File: src/rtl/toothless_mem_arbiter.sv
// Two-requester (instruction fetch / load-store) arbiter onto one memory port.
// Data wins by default; an instruction request that waited through MAX_DATA_STREAK data grants takes the next turn.
module toothless_mem_arbiter #(
   parameter int ADDR_WIDTH      = 32,
   parameter int DATA_WIDTH      = 32,
   parameter int MAX_DATA_STREAK = 4
) (
   input  logic                    clk_i,
   input  logic                    rst_i,
   input  logic                    instr_req_i,
   input  logic [ADDR_WIDTH-1:0]   instr_addr_i,
   output logic                    instr_gnt_o,
   output logic                    instr_rvalid_o,
   output logic [DATA_WIDTH-1:0]   instr_rdata_o,
   output logic                    instr_err_o,
   input  logic                    data_req_i,
   input  logic [ADDR_WIDTH-1:0]   data_addr_i,
   input  logic                    data_we_i,
   input  logic [DATA_WIDTH/8-1:0] data_be_i,
   input  logic [DATA_WIDTH-1:0]   data_wdata_i,
   output logic                    data_gnt_o,
   output logic                    data_rvalid_o,
   output logic [DATA_WIDTH-1:0]   data_rdata_o,
   output logic                    data_err_o,
   output logic                    mem_req_o,
   output logic [ADDR_WIDTH-1:0]   mem_addr_o,
   output logic                    mem_we_o,
   output logic [DATA_WIDTH/8-1:0] mem_be_o,
   output logic [DATA_WIDTH-1:0]   mem_wdata_o,
   input  logic                    mem_gnt_i,
   input  logic                    mem_rvalid_i,
   input  logic [DATA_WIDTH-1:0]   mem_rdata_i,
   input  logic                    mem_err_i
);

   localparam int SW = $clog2(MAX_DATA_STREAK + 1);
   localparam logic [SW-1:0] STREAK_MAX = SW'(MAX_DATA_STREAK);

   typedef enum logic [1:0] {IDLE, ADDR, RESP} state_t;

   state_t        state;
   logic          owner_data;
   logic [SW-1:0] streak;

   logic pick_data;
   logic cur_data;
   logic active;
   logic grant;
   logic resp;

   always_comb begin
      pick_data = data_req_i && !(instr_req_i && (streak == STREAK_MAX));
      cur_data  = (state == IDLE) ? pick_data : owner_data;
      // Outputs are held quiet while reset is asserted, whatever the state.
      active    = !rst_i && (((state == IDLE) && (data_req_i || instr_req_i)) || (state == ADDR));
      grant     = active && mem_gnt_i;
      resp      = !rst_i && (state == RESP) && mem_rvalid_i;

      mem_req_o   = active;
      mem_addr_o  = cur_data ? data_addr_i  : instr_addr_i;
      mem_we_o    = cur_data ? data_we_i    : 1'b0;
      mem_be_o    = cur_data ? data_be_i    : '1;
      mem_wdata_o = cur_data ? data_wdata_i : '0;

      data_gnt_o  = grant && cur_data;
      instr_gnt_o = grant && !cur_data;

      data_rvalid_o  = resp && owner_data;
      instr_rvalid_o = resp && !owner_data;
      data_err_o     = resp && owner_data && mem_err_i;
      instr_err_o    = resp && !owner_data && mem_err_i;

      data_rdata_o  = mem_rdata_i;
      instr_rdata_o = mem_rdata_i;
   end

   always_ff @(posedge clk_i) begin
      if (rst_i) begin
         state      <= IDLE;
         owner_data <= 1'b0;
         streak     <= '0;
      end else begin
         case (state)
            IDLE: begin
               if (active) begin
                  owner_data <= cur_data;
                  state      <= mem_gnt_i ? RESP : ADDR;
               end
            end
            ADDR: begin
               if (mem_gnt_i) state <= RESP;
            end
            RESP: begin
               if (mem_rvalid_i) state <= IDLE;
            end
            default: state <= IDLE;
         endcase

         if (grant) begin
            if (!cur_data)                streak <= '0;
            else if (streak != STREAK_MAX) streak <= streak + SW'(1);
         end
      end
   end

endmodule

File: config.mk
export PLATFORM = asap7
export DESIGN_NAME = toothless_mem_arbiter
export DESIGN_NICKNAME = d
export VERILOG_FILES = /design/src/rtl/toothless_mem_arbiter.sv
export SDC_FILE = /design/constraint.sdc
export NUM_CORES = 1
export LEC_CHECK = 0
export BUFFER_PORTS_ARGS = -buffer_cell BUFx2_ASAP7_75t_R
export CAP_MARGIN = 20
export CORE_MARGIN = 1.2
export CORE_UTILIZATION = 30
export CORNER = TC
export DETAILED_ROUTE_END_ITERATION = 8
export PLACE_DENSITY = 0.82
export SLEW_MARGIN = 20
export SYNTH_ARGS = -nofsm -noshare
export SYNTH_HDL_FRONTEND = slang
export SYNTH_SLANG_ARGS = --single-unit
File: constraint.sdc
# times in ps, capacitances in fF
create_clock -name clk_i -period 290 [get_ports clk_i]
set_input_delay 29 -clock clk_i [delete_from_list [all_inputs] [get_ports clk_i]]
set_output_delay 29 -clock clk_i [all_outputs]
set_load 5 [all_outputs]
==> flow_metrics.env, run 1 <==
export IMPL_yosysTopAreaCell="BUFx2"
export IMPL_max_vdd_ir_drop_uv=1170
export IMPL_critPathMaxFanout=28
export IMPL_fmax_mhz=3350
export IMPL_yosys_top_cells_area="BUFx2 25%, OA21x2 17%, AND2x2 16%"
export IMPL_synth_most_common_cell="BUFx2"
export IMPL_drt_first_pass_iters=3
export IMPL_fin_crit_sh=1.03
export IMPL_rows=30
export IMPL_cts_tree="done"
export IMPL_ys_seq_area_frac=0.0821
export IMPL_cts_hold_buf=0
export IMPL_portBuffers=183
export IMPL_gp_congestion=0.571
export IMPL_pwr_density_cell_mw_per_mm2=7460
export IMPL_layout_drive_gt1_share=0.825
export IMPL_start_util=0.314
export IMPL_min_period_ps=298
export IMPL_tightest_slew_ps=53.5
export IMPL_drv_slew=0
export IMPL_fin_nets=497
export IMPL_antennaDiodeCount=0
export IMPL_avgViaCountPerCell=6.16
export IMPL_drc=0
export IMPL_setup_viol=64
export IMPL_cp_required_ps=261
export IMPL_synth_cells=231
export IMPL_post_dp_cell_area_sq_um=31.6
export IMPL_synth_main_ff_cell="DFFHQNx1"
export IMPL_violations="negative setup slack"
export IMPL_rsz0062_at_grt="yes"
export IMPL_numCtsBuffers=3
export IMPL_grt_start_max_net_pins=37
export IMPL_clock_latency_ps=36
export IMPL_ys_ff_latch=6
export IMPL_synthArstFlopShare=0
export IMPL_worstSetupPathType="flip-flop to output pin"
export IMPL_via_count=2558
export IMPL_dpl_worst_slack_ps=23.7
export IMPL_wl_microns=910
export IMPL_postSynthAreaPerCell_sq_um=0.0923
export IMPL_first_global_vias=2564
export IMPL_synth_area_sq_um=21.3
export IMPL_synth_top_area_share=0.250
export IMPL_die_w_microns=10.8
export IMPL_synth_compound_area_share=0.360
export IMPL_status="finished with violations"
export IMPL_holdCritPathClass="input pin to flip-flop"
export IMPL_cap_violations=0
export IMPL_hold_viol=0
export IMPL_synth_simple_area_share=0.256
export IMPL_synthXorXnorAreaFrac=0
export IMPL_skew_ps=1.46
export IMPL_slew_headroom=0.833
export IMPL_synthAdderAreaFrac=0
export IMPL_crit_arrival_ps=269
export IMPL_postRouteAntennaNets=0
export IMPL_synth_comb_area_leader="compound AO/OA/AOI/OAI gates"
export IMPL_grt_usage=0.0852
export IMPL_syn_num_nets=371
export IMPL_die_area_sq_um=117
export IMPL_clock_sinks=6
export IMPL_area_delta_synth_final_pct=80.2
export IMPL_endpoint_kind="output pin"
export IMPL_dpl_hpwl_microns=747
export IMPL_yosysWarnings=1
export IMPL_synth_cell_type_count=24
export IMPL_h_tree_depth=1
export IMPL_synth_common_cells="73 x BUFx2, 38 x AND2x2, 36 x OA21x2"
export IMPL_fp_coreArea_sq_um=67.8
export IMPL_grt_pass1_wl_microns=1270
export IMPL_cts_root_buf="BUFx2"
export IMPL_stdcell_area_sq_um=38.4
export IMPL_wire_per_inst_microns=2.19
export IMPL_cp_start_kind="flip-flop"
export IMPL_grt_overflow=0
export IMPL_io_pins=280
export IMPL_clkTransAtPathRegs_ps=13
export IMPL_clockBufferDepth=2
export IMPL_first_iter_violations=61
export IMPL_postLayoutSetupSlackWorst_ps=-8.14
export IMPL_dieHeight_microns=10.8
export IMPL_leakage_nw=46.0
## placed cells by master (no fill, tap or decap), drive strengths merged, types with 2 or more instances in the layout
| cell | instances |
|---|---|
| INV | 8 |
| NAND2 | 3 |
| AND3 | 4 |
| AO21 | 32 |
| BUF | 204 |
| NOR2 | 6 |
| OA211 | 2 |
| DFFHQN | 6 |
| OA21 | 36 |
| AND2 | 38 |
| AO32 | 2 |
| OR2 | 6 |
## per-layer routing
metal  wire length [microns]  part of all wire  track usage  vias to the layer above
M7                         0                 0            0                        -
M6                        16             0.018       0.0169                        2
M4                       148              0.16       0.0490                      168
M1                         -                 -            -                      951
M2                       255              0.28        0.150                     1151
M3                       360              0.40        0.152                      243
M5                       129              0.14       0.0621                       43
## worst max-delay path: stages (launching register included)
cell and delay (ps):
DFFHQNx1 57, BUFx3 24, INVx3 8, OA21x2 35
BUFx12f 26, OA21x2 29, AO21x1 22, BUFx3 23
## cell type report
| class | count | area, sq um |
|---|---|---|
| flip-flops and latches | 6 | 1.75 |
| clock buffers | 3 | 0.219 |
| fillers | 351 | 29.4 |
| repair buffers | 201 | 19.5 |
| well taps | 60 | 1.75 |
| multi-input cells | 137 | 14.8 |
| inverters | 8 | 0.423 |
## final timing paths
check	start	slack [ps]	endpoint	cells after the start
worst min register to register	state[1]$_SDFFE_PP0P_	83	state[1]$_SDFFE_PP0P_	3
worst min-delay path	mem_rvalid_i	21	state[1]$_SDFFE_PP0P_	3
worst max-delay path	state[0]$_SDFFE_PP0P_	-8	mem_addr_o[24]	7
worst max register to register	state[1]$_SDFFE_PP0P_	58	streak[1]$_SDFFE_PP0P_	6
## through the flow
stage	setup TNS, ps	util	hold WS [ps]	instances	power [mW]
3_5_place_dp	0	0.467	58.1	406	0.216
6_report	-235	0.566	21.3	415	0.286
5_1_grt	-870	0.566	21.5	415	0.295
3_3_place_gp	0	0.467	58.1	406	0.215
4_1_cts	-93.1	0.529	19.3	413	0.270
2_1_floorplan	0	-	37.9	231	0.189
## flip-flops by register name, indices dropped and copies added (netlist names)
register and count:
streak 3, state 2, owner_data 1
## power breakdown
group          internal (mW)  total, mW  switching (mW)
Combinational          0.126      0.240           0.113
Clock                 0.0105     0.0195         0.00904
Sequential            0.0266     0.0274        0.000815
Total                  0.163      0.286           0.123
## repair_timing
item,CTS,global route
pin swaps,24,6
endpoints found under the setup margin,71,71
cloned,3,1
setup buffers,1,1
resized for setup,145,55
## kinds of logic after synthesis
| kind of cell | after synthesis |
|---|---|
| AO/OA/AOI/OAI | 76 |
| flip-flops | 6 |
| AND/OR/NAND/NOR | 61 |
| buffers and inverters | 88 |
Power figures use the tool's default switching activity.
==> inputs of run 2 (changes only) <==
- clock period: 290 -> 304 ps (I/O delays scaled with it)
==> run 2 against run 1 <==
Compared with the run above:
- the flow now finishes without violations
- critical endpoint is now mem_addr_o[26]
- sequential cell count unchanged
- clock skew increased by 0.72 ps
- clock power decreased by 7%
==> flow_metrics.env, run 2 (synthesized netlist as in run 1, its figures left out) <==
export IMPL_rr_worst_depth=6
export IMPL_setup_tns_ps=0
export IMPL_h_tree_depth=1
export IMPL_clock_sinks=6
export IMPL_tightest_slew_ps=44.3
export IMPL_layout_drive_gt1_share=0.829
export IMPL_cts_tree="done"
export IMPL_fin_nets=511
export IMPL_antennaDiodeCount=0
export IMPL_rsz0062_at_grt="yes"
export IMPL_drc=0
export IMPL_critPathMaxFanout=6
export IMPL_area_delta_synth_final_pct=68.7
export IMPL_io_pins=280
export IMPL_numCtsBuffers=3
export IMPL_clock_latency_ps=36
export IMPL_status="finished clean"
export IMPL_fmax_mhz=3320
export IMPL_final_common_cell="BUFx2"
export IMPL_dieHeight_microns=10.8
export IMPL_endpoint_kind="output pin"
export IMPL_cp_startpoint="state[1]$_SDFFE_PP0P_"
export IMPL_multiInputGateArea_sq_um=14.0
export IMPL_wire_per_inst_microns=2.17
export IMPL_fillers=372
export IMPL_worstSetupPathType="flip-flop to output pin"
export IMPL_cp_start_kind="flip-flop"
export IMPL_layout_common_cells="120 x BUFx2, 78 x BUFx3, 38 x AND2x2, 36 x OA21x2, 32 x AO21x1"
export IMPL_clockBufferDepth=2
export IMPL_leakage_nw=39.5
export IMPL_drt_first_pass_iters=4
export IMPL_die_w_microns=10.8
export IMPL_drv_slew=0
export IMPL_post_dp_cell_area_sq_um=31.1
export IMPL_rows=30
export IMPL_reg_top3="streak: 3 flops, state: 2 flops, owner_data: 1 flops"
export IMPL_first_global_vias=2483
export IMPL_crit_arrival_ps=271
export IMPL_min_period_ps=302
export IMPL_fin_crit_sh=0.992
export IMPL_dpl_hpwl_microns=732
export IMPL_cp_required_ps=274
export IMPL_clkTransAtPathRegs_ps=13
export IMPL_r2r_start="state[1]$_SDFFE_PP0P_"
export IMPL_largest_register_ffs=3
export IMPL_hold_path_depth=3
export IMPL_cts_hold_buf=0
export IMPL_portBuffers=183
export IMPL_pwr_density_cell_mw_per_mm2=7040
export IMPL_grt_pass1_wl_microns=1250
export IMPL_holdCritPathClass="input pin to flip-flop"
export IMPL_wl_microns=933
export IMPL_stdcell_area_sq_um=36.0
export IMPL_skew_ps=2.17
export IMPL_gp_congestion=0.584
export IMPL_avgViaCountPerCell=6.14
export IMPL_grt_overflow=0
export IMPL_start_util=0.314
export IMPL_die_area_sq_um=117
export IMPL_cap_violations=0
export IMPL_postLayoutSetupSlackWorst_ps=2.40
export IMPL_max_vdd_ir_drop_uv=1400
export IMPL_grt_usage=0.0851
export IMPL_hold_viol=0
export IMPL_seqCellArea_sq_um=1.75
export IMPL_postRouteAntennaNets=0
export IMPL_setup_viol=0
export IMPL_whs_ps=21.4
export IMPL_via_count=2632
export IMPL_dpl_worst_slack_ps=12.6
export IMPL_top_register="streak"
export IMPL_first_iter_violations=49
export IMPL_fp_coreArea_sq_um=67.8
export IMPL_slew_headroom=0.862
export IMPL_power_uw=253
export IMPL_grt_start_max_net_pins=29
export IMPL_cts_root_buf="BUFx2"
export IMPL_worstHoldStart="mem_rvalid_i"
[run 2: cell count changes in the layout (fill, tap and decap cells not counted)]
cell / previous run / this run
AND2x2: 12 / 38
INVx3: 1 / 0
BUFx2: 115 / 120
OR2x6: 1 / 0
INVx2: 0 / 1
BUFx6f: 42 / 9
OR2x2: 5 / 6
BUFx12f: 6 / 4
NOR2x2: 2 / 7
BUFx3: 40 / 78
NOR2x1: 4 / 5
AND2x4: 26 / 0
[run 2: cell type report]
class / count / share of cell area
Timing Repair Buffer: 209 / 0.496
Multi-Input combinational cell: 143 / 0.389
Inverter: 8 / 0.0114
Clock buffer: 3 / 0.00608
Sequential cell: 6 / 0.0487
Tap cell: 60 / 0.0487
[run 2: timing repair]
item,4_1_cts,5_1_grt
resized for setup,79,11
setup endpoints to repair,71,60
cloned,5,4
setup buffers,9,8
pin swaps,4,8
[run 2: critical path, cell delays in order, from the launching register on]
cell      delay [ps]
DFFHQNx1          58
BUFx3             24
INVx2              7
OA21x2            32
BUFx6f            24
BUFx6f            19
OA21x2            23
AO21x1            22
BUFx3             23
[run 2: per-stage QoR]
stage,utilization,instances
floorplan,-,231
global placement,0.458,400
detailed placement,0.458,400
CTS,0.507,417
global route,0.530,429
finish,0.530,429
[run 2: layer usage]
layer | routed length, microns | part of all wire | vias to the layer above | global-route usage
M1 | - | - | 985 | -
M2 | 257 | 0.28 | 1155 | 0.154
M3 | 382 | 0.41 | 275 | 0.156
M4 | 150 | 0.16 | 174 | 0.0451
M5 | 126 | 0.14 | 43 | 0.0548
M6 | 16 | 0.017 | 0 | 0.0169
M7 | 0 | 0 | - | 0
[run 2: path summary, 6_finish.rpt]
| check | slack [ps] | to |
|---|---|---|
| setup / recovery | 2 | mem_addr_o[26] |
| hold reg to reg | 83 | state[1]$_SDFFE_PP0P_ |
| hold / removal | 21 | state[1]$_SDFFE_PP0P_ |
| setup reg to reg | 60 | streak[1]$_SDFFE_PP0P_ |
[run 2: power by group]
part / internal (mW) / leakage [nW] / switching [mW]
Combinational: 0.104 / 38.0 / 0.105
Sequential: 0.0254 / 1.34 / 0.000896
Clock: 0.0100 / 0.205 / 0.00819
